<file path="config.mk">
export PLATFORM = asap7
export DESIGN_NAME = uart_program_loader
export DESIGN_NICKNAME = d
export VERILOG_FILES = /design/src/rtl/uart_program_loader.sv
export SDC_FILE = /design/constraint.sdc
export NUM_CORES = 1
export LEC_CHECK = 0
export BUFFER_PORTS_ARGS = -buffer_cell BUFx2_ASAP7_75t_R
export CAP_MARGIN = 20
export CORE_ASPECT_RATIO = 0.75
export CORE_MARGIN = 1
export CORE_UTILIZATION = 56
export CORNER = BC
export DETAILED_ROUTE_END_ITERATION = 8
export PLACE_DENSITY = 0.78
export RECOVER_POWER = 100
export SYNTH_ARGS = -nofsm -noshare
export SYNTH_HDL_FRONTEND = slang
export SYNTH_SLANG_ARGS = --single-unit
</file>
<file path="constraint.sdc">
# times in ps, capacitances in fF
create_clock -name clk_i -period 330 [get_ports clk_i]
set_clock_uncertainty 15 [all_clocks]
set_input_delay 33 -clock clk_i [delete_from_list [all_inputs] [get_ports clk_i]]
set_output_delay 33 -clock clk_i [all_outputs]
set_load 1 [all_outputs]
</file>
<file path="src/rtl/uart_program_loader.sv">
// Frame-based program loader: SYNC, LEN, LEN data bytes, checksum. Each data byte is
// written to program memory as two nibbles (low first) while the CPU is held in reset.
module uart_program_loader #(
  parameter int                          UART_DATA_LENGTH  = 8,
  parameter int                          MEM_ADDR_BITWIDTH = 8,
  parameter logic [UART_DATA_LENGTH-1:0] SYNC_BYTE         = 8'hA5,
  parameter int                          TIMEOUT_COUNTS    = 1_000_000,
  parameter int                          TIMEOUT_BITWIDTH  = 20
) (
  input  logic                         clk_i,
  input  logic                         reset_i,
  input  logic [UART_DATA_LENGTH-1:0]  data_i,
  input  logic                         data_valid_strb_i,
  output logic                         mem_we_o,
  output logic [MEM_ADDR_BITWIDTH-1:0] mem_addr_o,
  output logic [3:0]                   mem_data_o,
  output logic                         cpu_hold_o,
  output logic                         load_done_o,
  output logic                         load_error_o
);

  // Largest LEN whose nibbles fit in the address space, clipped to what data_i can carry.
  localparam int MAX_LEN_INT = (MEM_ADDR_BITWIDTH - 1 >= UART_DATA_LENGTH) ?
                               (2 ** UART_DATA_LENGTH) - 1 : 2 ** (MEM_ADDR_BITWIDTH - 1);
  localparam logic [UART_DATA_LENGTH:0]   MAX_LEN      = (UART_DATA_LENGTH + 1)'(MAX_LEN_INT);
  localparam logic [TIMEOUT_BITWIDTH-1:0] TIMEOUT_LAST = TIMEOUT_BITWIDTH'(TIMEOUT_COUNTS - 1);

  typedef enum logic [2:0] {
    stIDLE     = 3'd0,
    stLENGTH   = 3'd1,
    stDATA     = 3'd2,
    stWRITE_LO = 3'd3,
    stWRITE_HI = 3'd4,
    stCHECKSUM = 3'd5,
    stDONE     = 3'd6,
    stERROR    = 3'd7
  } state_t;

  state_t                        state_r;
  logic [MEM_ADDR_BITWIDTH-1:0]  addr_r;
  logic [UART_DATA_LENGTH-1:0]   len_r;
  logic [UART_DATA_LENGTH-1:0]   byte_cnt_r;
  logic [UART_DATA_LENGTH-1:0]   csum_r;
  logic [UART_DATA_LENGTH-1:0]   hold_r;
  logic [TIMEOUT_BITWIDTH-1:0]   timeout_r;
  logic                          overrun_r;

  // Frame parser, nibble writer and inter-byte timeout.
  always_ff @(posedge clk_i or posedge reset_i) begin
    if (reset_i) begin
      state_r    <= stIDLE;
      addr_r     <= '0;
      len_r      <= '0;
      byte_cnt_r <= '0;
      csum_r     <= '0;
      hold_r     <= '0;
      timeout_r  <= '0;
      overrun_r  <= 1'b0;
    end else begin
      case (state_r)
        stIDLE, stDONE, stERROR: begin
          if (data_valid_strb_i && (data_i == SYNC_BYTE)) begin
            state_r    <= stLENGTH;
            addr_r     <= '0;
            csum_r     <= '0;
            byte_cnt_r <= '0;
            timeout_r  <= '0;
            overrun_r  <= 1'b0;
          end
        end
        stLENGTH: begin
          if (data_valid_strb_i) begin
            len_r     <= data_i;
            timeout_r <= '0;
            if ((data_i != '0) && ({1'b0, data_i} <= MAX_LEN)) state_r <= stDATA;
            else                                                  state_r <= stERROR;
          end else if (timeout_r == TIMEOUT_LAST) begin
            state_r   <= stERROR;
            timeout_r <= '0;
          end else begin
            timeout_r <= timeout_r + TIMEOUT_BITWIDTH'(1);
          end
        end
        stDATA: begin
          if (data_valid_strb_i) begin
            hold_r    <= data_i;
            csum_r    <= csum_r + data_i;
            timeout_r <= '0;
            state_r   <= stWRITE_LO;
          end else if (timeout_r == TIMEOUT_LAST) begin
            state_r   <= stERROR;
            timeout_r <= '0;
          end else begin
            timeout_r <= timeout_r + TIMEOUT_BITWIDTH'(1);
          end
        end
        stWRITE_LO: begin
          // An early strobe is remembered so the high nibble still lands before the error.
          addr_r <= addr_r + MEM_ADDR_BITWIDTH'(1);
          if (data_valid_strb_i) overrun_r <= 1'b1;
          state_r <= stWRITE_HI;
        end
        stWRITE_HI: begin
          addr_r     <= addr_r + MEM_ADDR_BITWIDTH'(1);
          byte_cnt_r <= byte_cnt_r + UART_DATA_LENGTH'(1);
          if (data_valid_strb_i || overrun_r)                         state_r <= stERROR;
          else if ((byte_cnt_r + UART_DATA_LENGTH'(1)) == len_r)      state_r <= stCHECKSUM;
          else                                                        state_r <= stDATA;
        end
        stCHECKSUM: begin
          if (data_valid_strb_i) begin
            timeout_r <= '0;
            state_r   <= (data_i == csum_r) ? stDONE : stERROR;
          end else if (timeout_r == TIMEOUT_LAST) begin
            state_r   <= stERROR;
            timeout_r <= '0;
          end else begin
            timeout_r <= timeout_r + TIMEOUT_BITWIDTH'(1);
          end
        end
        default: state_r <= stIDLE;
      endcase
    end
  end

  // Moore outputs, decoded straight from the state and address flops.
  assign mem_we_o     = (state_r == stWRITE_LO) || (state_r == stWRITE_HI);
  assign mem_addr_o   = addr_r;
  assign mem_data_o   = (state_r == stWRITE_LO) ? hold_r[3:0] :
                        (state_r == stWRITE_HI) ? hold_r[7:4] : 4'h0;
  assign cpu_hold_o   = (state_r != stIDLE) && (state_r != stDONE);
  assign load_done_o  = (state_r == stDONE);
  assign load_error_o = (state_r == stERROR);

endmodule

</file>
==> results of run 1 <==
synth_stat cells (2+ instances only):
cell type / n
OR3x1: 23
DFFASRHQNx1: 64
AOI22x1: 2
NAND2x1: 30
OA22x2: 2
XOR2x2: 10
OR4x1: 14
OAI22x1: 4
AND4x1: 3
OA211x2: 6
FAx1: 3
BUFx2: 19
OA21x2: 28
AND5x1: 4
AND2x2: 25
OAI21x1: 19
OR5x1: 8
AO21x1: 26
INVx1: 45
OR2x2: 6
AO221x1: 5
AND3x1: 27
NOR2x1: 12
BUFx3: 2
AOI21x1: 4
XNOR2x2: 23
per-layer routing:
metal  routed length (µm)  up-vias  share of wire [%]  track usage, %
M5                     24        0                2.2            2.32
M2                    440     2397                 40            23.8
M7                      0        -                  0               0
M4                    134       28                 12            3.05
M6                      0        0                  0               0
M1                      -     1575                  -               -
M3                    512      320                 46            16.2
kinds of logic (layout without fill, tap and decap cells):
logic type | Yosys count | in the layout
simple gates | 155 | 155
compound gates | 99 | 99
buf+inv | 68 | 104
flops | 64 | 64
xor+xnor | 34 | 34
fa+ha+maj | 4 | 4
other cells | 1 | 64
state kept, by name (all words and copies together), names as in the netlist:
name and flops:
csum_r 8, timeout_r 20, state_r 3, overrun_r 1, byte_cnt_r 8, len_r 8
hold_r 8, mem_addr_o 8
worst register-to-register path: stages, from the launching register on:
cell and delay, ps:
DFFASRHQNx1 65, NOR2x1 28, AO21x1 30, AO221x1 29, OR4x1 45, OR3x1 35, XOR2x2 28, AND2x4 13
worst min path at each step:
| stage | end | depth (start not counted) | from | slack (ps) |
|---|---|---|---|---|
| after detailed placement | len_r[2] | 2 | len_r[2] | 35 |
| after global routing | len_r[1] | 3 | data_i[1] | 2 |
| final | len_r[5] | 3 | data_i[5] | 5 |
| after floorplan | hold_r[5] | 1 | data_i[5] | 23 |
| after global placement | len_r[2] | 2 | len_r[2] | 35 |
| after CTS | len_r[1] | 3 | data_i[1] | 3 |
area by class of cell:
type                            count  area, µm²
Sequential cell                    64       24.3
Clock inverter                      5      0.452
Timing Repair Buffer               43       3.22
Fill cell                         584       35.3
Clock buffer                       11       1.27
Inverter                           45       1.97
Tie cell                           64       2.80
Multi-Input combinational cell    292       31.5
Tap cell                           64       1.87
power by group through the flow:
stage / combinational (mW) / sequential, mW / clock [mW]
floorplan: 0.723 / 0.472 / 0
global placement: 0.799 / 0.500 / 0
detailed placement: 0.810 / 0.502 / 0
CTS: 0.812 / 0.496 / 0.220
global route: 0.841 / 0.505 / 0.229
finish: 0.807 / 0.498 / 0.218
==> impl.org, run 1 <==
** Logic synthesis
- For this run, the number of Yosys warnings is 1.
- Post-Synthesis Mean Instance Area :: 0.140 µm²
- Largest family of logic cells by synthesized area :: simple AND/OR/NAND/NOR gates
- Unique cell type count in the Yosys netlist :: 37
- After synthesis, the share of flip-flops with an asynchronous set or reset is 100%.
- Of the post-synthesis cell area, the dominant cell type holds 40.7%.
- Largest area contributor in the netlist :: DFFASRHQNx1
- Gate count of the mapped netlist :: 425
- Post-Syn Area :: between 50 and 60 µm²
- Of the total synthesized cell area, the portion taken by XOR and XNOR cells is 9.17%.
- Post-synthesis adder-cell area fraction :: 1.25%
- Counting flops and latches in the post-synthesis netlist gives 64.
- Area share of and/or/nand/nor cells after synthesis :: a little under a quarter
- Synthesized-area fraction occupied by ao, oa, aoi and oai cells :: 18.5%
- Top post-synthesis cells by area :: DFFASRHQNx1 41%, XNOR2x2 6.2%, OA21x2 4.8%, NAND2x1 4.4%, AND3x1 4.0%
- The most used flip-flop cell after synthesis is DFFASRHQNx1.
- Seq/Total Area, Yosys :: 40.7%

** Finish
- The finished cells cover 67.3 µm².
- Final net count :: 533
- Cells fill 65.6% of the core in the end.
- Share of layout cells above drive strength 1 :: 31.3%
- Final non-filler cell total :: between 500 and 600
- 0 antenna diodes ended up in the layout.
- The area growth from synthesis to layout is 13.0%.
- The library cells used most frequently in the layout, excluding fill and tap cells, are 64 x DFFASRHQNx1, 64 x TIEHIx1, 45 x INVx1, 37 x BUFx2, 30 x NAND2x1.

** Status
- The flow ran to the end, but the final reports show violations.
- The final reports fail on capacitance limit, slew limit.

** Setup path
- Reg-to-reg startpoint :: state_r[2]
- The setup path with the least slack is of type reg -> reg.
- Delay of the slowest cell on the worst path :: 65 ps
- Grouping stages by cell kind, the critical path spends the most delay in simple AND/OR/NAND/NOR gates.
- The endpoint identified for the worst register-to-register timing path is timeout_r[17].
- The slowest stage of the critical path belongs to the cell DFFASRHQNx1.
- At the worst endpoint, the arrival time is 319 ps.
- The worst setup path is captured at a flip-flop.
- Of all nets on the critical path, the largest fanout is 10.
- Kind of start point of the critical path :: flip-flop
- Start point of the critical path :: state_r[2]
- For the worst flop-to-flop path, the logic depth is 7.
- Required time reported for the critical path endpoint :: 349 ps
- Critical Path Sink :: timeout_r[17]
- Number of buffer and inverter stages on the critical path :: 0
- Setup slack of the most critical reg-to-reg path :: 30 ps
- Cell Chain, Critical Path :: NOR2x1 > AO21x1 > AO221x1 > OR4x1 > OR3x1 > XOR2x2 > AND2x4
- Total number of cells along the worst setup path :: 7

** Detailed routing
- Average routed wire per standard cell :: ~1.9 µm
- Post-detailed-route DRC marker count :: 0
- Drt pass-1 iters :: 4
- Via count :: 4320
- Total wire length :: 1110 µm
- After detailed routing, the number of vias per cell comes to 7.35.
- The detail route stage leaves a number of antenna-violating nets equal to 0.
- Violation count after the first detailed-routing iteration :: between 100 and 150

** STA
- Final setup slack of the worst path :: just under 30 ps
- Sum Neg Setup Slack :: 0 ps
- Subtracting the final worst setup slack from the clock period gives around 300 ps.
- Total of endpoints with negative setup slack in the final report :: 0
- Setup repair after global routing left no endpoint under its margin.
- Slew at the pin with the worst max-slew slack :: 408 ps
- Max frequency :: 3.33 GHz
- Portion of the clock cycle consumed by the worst path in the final layout :: 91.0%
- Final-report max-slew violation count :: 65
- The count of final hold-check violations was 0.
- Slew margin rel. :: -27.4%
- Across all hold checks on the routed design, the worst slack comes to 4.81 ps.

** Place
- Buffers added on ports :: 26
- Before CTS, the worst setup slack after placement is 22.6 ps.
- Cell total after placement :: 567
- Once placement finished, the instance area stood at 65.4 µm².
- The congestion estimate from routability-driven global placement came to between 0.5 and 0.6.
- After legalization and detailed placement, the total HPWL measured 831 µm.

** Min path
- In this run the worst hold path is classified as in -> reg.

** Floorplan
- Initial cell density of the core :: around three fifths
- The die is around 11 µm tall.
- Row Count :: 32
- Horizontal extent of the die :: 13.9 µm
- Number of top-level design ports :: 27
- Die Footprint :: 152 µm²
- The total area inside the core boundary comes to 103 µm².

** Power and ir drop
- Comb pwr share :: roughly 53%
- For this design the total switching power over the nets is around 0.62 mW.
- After layout, the design draws a total of around 1.5 mW.
- IR analysis of the VDD net gives a maximum drop of 5640 µV.
- Internal power :: about 0.91 mW
- In this run, the clock network consumes 14.3% of the power.
- Sw frac :: 40.4%
- In this run the power density over the cells is approximately 23000 nW/µm².
- Static leakage power :: 35.2 nW
- Per report_power, the sequential group accounts for 32.7% of the total.

** Clocking
- The H-tree was split into 3 levels.
- The root buffer cell chosen for the clock tree is BUFx4.
- After clock tree synthesis, the setup repair step added 0 buffers.
- Clock-pin slew was measured on the worst setup and hold paths at 17 ps.
- CTS tree :: done
- Buffers inserted during clock tree synthesis total 9.
- Latest clock arrival within the worst-skew pair :: 47 ps
- Clock Path Buffers :: 2
- Post-CTS Resized :: 0
- CTS Hold Bufs :: 5
- Count of clock tree sinks :: 64

** Global route
- The first global-routing pass estimated 1810 µm of wire.
- Number of global-route vias before repair :: 3754
- Summed over all layers, the global routing overflow is 0.
- Pin count of the biggest net entering global routing :: 65
- For this run, the total global-route usage over all layers was measured as 9.18%.

** Run
- Max-cap violations in this run came to 1.
Power figures use the tool's default switching activity.
==> run 2: changes to the inputs <==
--- a/config.mk
+++ b/config.mk
@@ -5,6 +5,7 @@
 export SDC_FILE = /design/constraint.sdc
 export NUM_CORES = 1
 export LEC_CHECK = 0
+export ABC_AREA = 1
 export BUFFER_PORTS_ARGS = -buffer_cell BUFx2_ASAP7_75t_R
 export CAP_MARGIN = 20
 export CORE_ASPECT_RATIO = 0.75
==> run 2 against run 1 <==
Net effect:
- the run still ends with capacitance limit, slew limit unresolved
- die area is 7.9% higher
- critical path depth grew 3
- global-route usage down 0.17 points
- synthesized cell count grew 13%
- worst hold slack worse by 1.6 ps
- sequential share of layout area is 2.3 points lower
- power rose by 3.4%
==> impl.org, run 2 <==
** Status
- The flow ran to the end, but the final reports show violations.
- The final reports fail on capacitance limit, slew limit.

** Setup path
- Category of cells accounting for the largest share of critical-path delay :: simple AND/OR/NAND/NOR gates
- In this run the critical register-to-register path is captured at mem_addr_o[3].
- The sum of buffers and inverters on the critical path is 1 (+1).
- Endpoint kind of the worst setup timing path :: flip-flop
- The worst register-to-register path begins at state_r[2].
- CP Data Arrival Time :: 315 ps (-5 ps)
- Kind of start point of the critical path :: flip-flop
- Cell Chain, Critical Path :: INVx3 > NOR2x1 > NOR2x2 > NOR2x1 > NOR2x1 > NAND2x1 > NOR2x2 > NAND2x1 > OAI21x1 > NOR2x2
- The worst reg2reg path depth came to 10 (+3).
- Cell with the largest stage delay on the worst path :: DFFASRHQNx1
- Setup slack of the most critical reg-to-reg path :: 34 ps (+4 ps)
- Classification of the worst setup path :: reg -> reg
- Required time reported for the critical path endpoint :: 348 ps (about the same)
- Delay of the slowest cell on the worst path :: 63 ps (-2 ps)
- The maximum fanout along the worst path was 8 (-2).

** Global route
- Number of global-route vias before repair :: 4040 (+7.6%)
- GRT Resource Usage Total :: 9.01% (-0.17 points)
- The remaining global-route overflow came to 0 (unchanged).
- The pin count of the biggest net entering global routing came to 65 (unchanged).
- The first-pass GRT wire length came to 1900 µm (+4.9%).

** Detailed routing
- The length of the first detailed-routing pass in iterations came to 4 (unchanged).
- The final routed DRC violation total is 0 (unchanged).
- The detail-routed net length per standard cell is 1.79 µm (-5.3%).
- Violation count after the first detailed-routing iteration :: 137 (+7.9%)
- The post-route antenna net violation count was 0 (unchanged).
- Via count :: 4448 (+3.0%)
- The routed wire length is 1160 µm (+3.9%).
- Vias per cell :: 6.90 (-6.1%)

** Power and ir drop
- The reported leakage power came to 35.4 nW (+0.59%).
- The portion of total power attributed to sequential cells was 30.3% (-2.4 points).
- Sw frac :: 45.7% (+5.3 points)
- The internal cell power came to 0.855 mW (-5.8%).
- The maximum ir drop on the vdd rail came to 6010 µV (+6.6%).
- The power density normalized to cell area came to 21900 nW/µm² (-3.1%).
- The reported net switching power came to 0.721 mW (+17%).
- Comb pwr share :: 55.9% (+2.9 points)
- Clk pwr share :: 13.8% (-0.5 points)

** Finish
- The final net count was 586 (+9.9%).
- The design area is 71.8 µm² (+6.7%).
- Share of layout cells above drive strength 1 :: 20.6% (-11 points)
- Final non-filler cell total :: 645 (+9.7%)
- Register with the highest flop count :: timeout_r
- The number of flip-flops in the largest register is 20 (unchanged).
- Most frequent standard cell in the layout excluding fill and tap cells :: INVx1
- Commonest cells after routing, fill and taps aside :: 71 x INVx1, 64 x DFFASRHQNx1, 64 x TIEHIx1, 50 x NOR2x1, 47 x NAND2x1
- Count of inserted antenna diode cells :: 0 (unchanged)
- Compared with the post-synthesis result, the final layout area differs by 10.1%.
- Final cell utilization of the core :: 63.0% (-2.6 points)

** Place
- Cell total after placement :: 624 (+10%)
- Buffers added on ports :: 26 (unchanged)
- HPWL Detailed :: 893 µm (+7.5%)
- The routability congestion estimate came to 0.577 (-1.8%).
- The post-placement cell area came to 70.4 µm² (+7.8%).

** Logic synthesis
- Seq/Total Area, Yosys :: 37.2% (-3.5 points)
- The number of distinct library cells after synthesis is 42 (+14%).
- The synthesized instance count was 480 (+13%).
- The number of warning messages in the yosys log is 1 (unchanged).
- Commonest cells in the netlist :: 67 x INVx1, 64 x DFFASRHQNx1, 46 x NOR2x1
- Yosys reg bits :: 64 (unchanged)
- Summed over all instances, the cell type with the most area after synthesis is DFFASRHQNx1.
- The async set-reset flop share out of synthesis is 100% (unchanged).
- Leading cell type by number of instances after synthesis :: INVx1
- Post-Syn Area :: 65.2 µm² (+9.5%)
- For this run, the leading register cell type out of synthesis is DFFASRHQNx1.
- Fraction of synthesized cell area taken by the top area cell type :: 37.2% (-3.5 points)
- Top post-synthesis cells by area :: DFFASRHQNx1 37%, NOR2x1 6.2%, NAND2x1 5.9%, OAI21x1 5.5%, INVx1 4.5%
- The average footprint of a synthesized cell came to 0.136 µm² (-3.1%).

** Clocking
- The clock insertion delay at the later pin of the skew report is 47 ps (about the same).
- The number of gates resized after CTS was 0 (unchanged).
- The H-tree level count was 3 (unchanged).
- The clock transition at the registers of the reported paths is 16 ps (about the same).
- Cell chosen for the clock root :: BUFx4
- Clock Path Buffers :: 2 (unchanged)
- Count of clock tree sinks :: 64 (unchanged)
- Cts bufs inserted :: 9 (unchanged)
- TritonCTS built the clock tree.

** Floorplan
- The die footprint was 164 µm² (+7.9%).
- Core footprint :: 114 µm² (+11%)
- Die height :: 11.3 µm (+3.8%)
- Horizontal extent of the die :: 14.5 µm (+4.0%)
- The count of boundary I/O pins was 27 (unchanged).
- The number of core rows came to 34 (+6.3%).
- The starting density of the core was 57.2% (-0.84 points).

** STA
- The final-report setup violation count is 0 (unchanged).
- The count of final hold-check violations was 0 (unchanged).
- The transition time of the tightest slew-check pin was 410 ps (+2.30 ps).
- Max frequency :: 3.38 GHz (+1.3%)
- Post-layout min period :: 296 ps (-3.92 ps)
- RSZ-0062 raised after global routing :: false
- The sum of negative setup slack is 0 ps (unchanged).
- Slew margin rel. :: -28.1% (-0.72 points)
- Portion of the clock cycle consumed by the worst path in the final layout :: 89.8% (-1.2 points)
- The count of final max-slew check failures is 65 (unchanged).

** Min path
- The worst hold path belongs to the class in -> reg.
- Worst hold path cell count :: 3 (unchanged)
- Hold Crit Start :: data_i[2]
- Endpoint with the worst hold slack :: len_r[2]

** Run
- The max-cap violation count was 1 (unchanged).
[run 2: power groups by stage]
| stage | sequential (mW) | combinational (mW) | clock (mW) |
|---|---|---|---|
| floorplan | 0.454 | 0.869 | 0 |
| global placement | 0.482 | 0.893 | 0 |
| detailed placement | 0.487 | 0.905 | 0 |
| CTS | 0.480 | 0.909 | 0.220 |
| global route | 0.484 | 0.924 | 0.229 |
| finish | 0.477 | 0.881 | 0.217 |
[run 2: cell type report]
| class | instances | area, µm² |
|---|---|---|
| clock inverters | 2 | 0.146 |
| tie cells | 64 | 2.80 |
| flip-flops and latches | 64 | 24.3 |
| clock buffers | 14 | 1.55 |
| fillers | 633 | 42.2 |
| well taps | 68 | 1.98 |
| inverters | 76 | 3.48 |
| repair buffers | 34 | 2.49 |
| multi-input cells | 323 | 35.1 |
[run 2: cell families after synthesis]
logic type | after synthesis | synth area share (%)
adder cells (fa/ha/maj) | 3 | 0.939
XOR/XNOR | 20 | 4.92
AND/OR/NAND/NOR | 193 | 30.7
other | 1 | 0.0670
buffers and inverters | 92 | 8.11
flip-flops | 64 | 37.2
AO/OA/AOI/OAI | 107 | 18.0
[run 2: how the worst max path moves through the flow]
stage	startpoint	end	slack [ps]	depth (start not counted)
3_3_place_gp	state_r[0]	timeout_r[16]	60	9
5_1_grt	state_r[2]	mem_addr_o[3]	23	10
6_report	state_r[2]	mem_addr_o[3]	34	10
2_1_floorplan	state_r[0]	mem_addr_o[3]	94	10
4_1_cts	state_r[0]	timeout_r[16]	50	9
3_5_place_dp	state_r[0]	timeout_r[16]	54	9
[run 2: metal layers]
layer | share of wire, % | vias to the layer above | wire length (µm) | GRT usage (%)
M5 | 1.6 | 0 | 19 | 1.83
M1 | - | 1685 | - | -
M7 | 0 | - | 0 | 0
M4 | 9.4 | 25 | 109 | 2.39
M3 | 48 | 258 | 557 | 17.3
M6 | 0 | 0 | 0 | 0
M2 | 41 | 2480 | 470 | 22.6
[run 2: repair_timing]
action | in CTS | in global routing
hold endpoints to repair | 5 | 0
hold buffers | 5 | 0
setup buffers | 0 | 0
[run 2: worst register-to-register path, stage delays in order (launching register included)]
cell and delay [ps]:
DFFASRHQNx1 63, INVx3 13, NOR2x1 17, NOR2x2 18, NOR2x1 32, NOR2x1 38, NAND2x1 36, NOR2x2 14
NAND2x1 17, OAI21x1 13, NOR2x2 8
[run 2: per-stage QoR]
step                      hold slack, ps  total power [mW]  worst slack [ps]
final                               3.23              1.58              33.7
after global routing                1.47              1.64              23.2
after CTS                           1.77              1.61              49.9
after detailed placement            23.5              1.39              54.5
after global placement              23.0              1.38              59.8
after floorplan                     21.9              1.32              93.5
==> run 3: changes to the inputs <==
==> constraint.sdc (replaced) <==
# times in ps, capacitances in fF
create_clock -name clk_i -period 382 [get_ports clk_i]
set_clock_uncertainty 15 [all_clocks]
set_input_delay 38.2 -clock clk_i [delete_from_list [all_inputs] [get_ports clk_i]]
set_output_delay 38.2 -clock clk_i [all_outputs]
set_load 1 [all_outputs]
==> run 3 against run 2 <==
Net effect:
- the run still ends with capacitance limit, slew limit unresolved
- final cell count is 0.78% lower
- via count is 1.9% lower
- worst hold slack worse by 2.1 ps
- critical path type unchanged
- critical endpoint is now timeout_r[8]
- largest power group unchanged
- highest routed layer unchanged
==> impl.org, run 3 (same netlist as run 2, synthesis figures left out) <==
** Place
- The worst-case setup slack after placement came to 106 ps (+51.5 ps).
- The quantity of I/O buffers inserted on ports came to 26 (unchanged).
- GP Congestion :: 0.582 (+0.83%)
- HPWL Detailed :: 863 µm (-3.4%)

** Clocking
- The number of clock buffers inserted by TritonCTS came to 9 (unchanged).
- The maximum number of buffers from clock root to sink is 2 (unchanged).
- Count of clock tree sinks :: 64 (unchanged)
- TritonCTS built the clock tree.
- H-tree levels :: 3 (unchanged)
- Worst-path clk slew :: 17 ps (about the same)
- The clock insertion delay at the later pin of the skew report is 46 ps (about the same).
- Clock tree synthesis selected as its root buffer the cell BUFx4.

** Min path
- The tightest min-delay check is of the in -> reg type.

** Global route
- The first-pass GRT wire length was 1850 µm (-2.5%).
- Number of global-route vias before repair :: 3937 (-2.5%)
- Pin count of the biggest net entering global routing :: 65 (unchanged)
- The global-route usage over all layers is 8.75% (-0.25 points).
- Overflow left after global routing :: 0 (unchanged)

** Detailed routing
- Top layer reached by signal wires :: M5
- The M4 wire length was 112 µm (+2.8%).
- Detail Route Antenna Nets :: 0 (unchanged)
- The post-route M2 wirelength is 471 µm (+0.21%).
- The iteration-0 DRC count of the detailed router came to 85 (-38%).
- The M3 routed wirelength is 526 µm (-5.6%).
- The routed wire length was 1130 µm (-2.1%).
- Drt pass-1 iters :: 3 (-1)
- The via density per instance is 6.82 (-1.2%).
- Post-detailed-route DRC marker count :: 0 (unchanged)
- Via count :: 4362 (-1.9%)
- The detail-routed net length per standard cell is 1.77 µm (-1.3%).

** STA
- Setup repair after global routing left no endpoint under its margin.
- Portion of the clock cycle consumed by the worst path in the final layout :: 83.8% (-5.9 points)
- The count of final hold-check violations was 0 (unchanged).
- The final-report setup violation count is 0 (unchanged).
- The final period demand of the worst path came to 320 ps (+24.0 ps).
- The transition time of the tightest slew-check pin is 405 ps (-5.52 ps).
- The count of final max-slew check failures is 65 (unchanged).
- Final setup slack of the worst path :: 61.8 ps (+28.0 ps)
- Slew margin rel. :: -26.4% (+1.7 points)
- Max frequency :: 3.12 GHz (-7.5%)
- Sum Neg Setup Slack :: 0 ps (unchanged)

** Floorplan
- The die width was 14.5 µm (unchanged).
- The number of core rows came to 34 (unchanged).
- Core footprint :: 114 µm² (unchanged)
- The die footprint was 164 µm² (unchanged).
- Initial cell density of the core :: 57.2% (unchanged)
- Die height :: 11.3 µm (unchanged)
- The count of boundary I/O pins is 27 (unchanged).

** Status
- Run status :: complete, but fails checks
- The final reports fail on capacitance limit, slew limit.

** Power and ir drop
- The total power after layout came to 1.39 mW (-12%).
- Static leakage power :: 35.5 nW (+0.36%)
- The maximum ir drop on the vdd rail was 5280 µV (-12%).
- Pwr per Cell Area :: 19300 nW/µm² (-12%)

** Finish
- More flip-flops sit in one register than any other, and that register is timeout_r.
- Largest register FFs :: 20 (unchanged)
- The number of antenna cells inserted was 0 (unchanged).
- Final net count :: 581 (-0.85%)
- The number of filler instances in the final layout is 608 (-3.9%).
- In the layout the commonest cells are 70 x INVx1, 64 x DFFASRHQNx1, 64 x TIEHIx1, 50 x NOR2x1, 47 x NAND2x1.
- Relative to the synthesized area, the layout overhead comes to 10.2%.
- Share of layout cells above drive strength 1 :: 20.1% (-0.52 points)
- Most frequent standard cell in the layout excluding fill and tap cells :: INVx1

** Setup path
- The required time of the critical path is 399 ps (+51 ps).
- The data arrival time of the critical path is 338 ps (+23 ps).
- Endpoint kind of the worst setup timing path :: flip-flop
- The maximum fanout along the worst path came to 17 (+9).
- The critical path in this run is classified as reg -> reg.
- The worst setup path is launched from a flip-flop.

** Run
- Max-cap check violation count :: 1 (unchanged)
==> run 3: worst max-delay path, cell delays in order (launching register included) <==
cell         delay (ps)
DFFASRHQNx1          59
INVx1                30
AND3x1               37
OR2x2                25
NOR2x1               50
NAND2x2              54
OAI21x1              20
NOR2x2                9
==> run 3: timing repair <==
item	CTS	global route
hold buffers	2	0
resized for setup	0	0
endpoints found under the setup margin	0	0
setup buffers	0	0
endpoints found under the hold margin	2	0
==> run 3: path summary, 6_finish.rpt <==
kind | slack (ps) | cells after the start | to | start
max in group asynchronous | 210 | 2 | len_r[2] | reset_i
min in group asynchronous | 73 | 2 | csum_r[7] | reset_i
worst min register to register | 24 | 1 | mem_addr_o[4] | mem_addr_o[4]
worst max-delay path | 62 | 7 | timeout_r[8] | state_r[0]
worst min-delay path | 1 | 2 | len_r[3] | data_i[3]
worst max register to register | 62 | 7 | timeout_r[8] | state_r[0]
==> run 3: layout make-up <==
type / count / area (µm²) / share of cell area, %
multi-input cells: 323 / 35.2 / 49.0
flip-flops and latches: 64 / 24.3 / 33.7
inverters: 76 / 3.53 / 4.91
tie cells: 64 / 2.80 / 3.89
repair buffers: 29 / 2.13 / 2.96
well taps: 68 / 1.98 / 2.76
clock buffers: 13 / 1.74 / 2.41
clock inverters: 3 / 0.248 / 0.345
==> run 3: routing by layer <==
metal	global-route usage (%)	vias up
M6	0	0
M5	1.99	0
M7	0	-
M4	2.58	27
M3	16.2	248
M2	22.2	2412
M1	-	1675
==> run 3: per-stage QoR <==
step | hold WS [ps] | instances | instance area (µm²) | utilization [%]
CTS | 0.730 | 640 | 72.4 | 63.5
finish | 1.17 | 640 | 71.9 | 63.1
global placement | 23.5 | 622 | 70.3 | 61.6
detailed placement | 23.6 | 622 | 70.3 | 61.6
floorplan | 21.9 | 543 | 68.0 | -
global route | 0.136 | 640 | 71.9 | 63.1
==> run 3: power by group <==
part / internal, mW / switching (mW)
Combinational: 0.317 / 0.446
Clock: 0.119 / 0.0946
Sequential: 0.325 / 0.0875
Total: 0.760 / 0.628
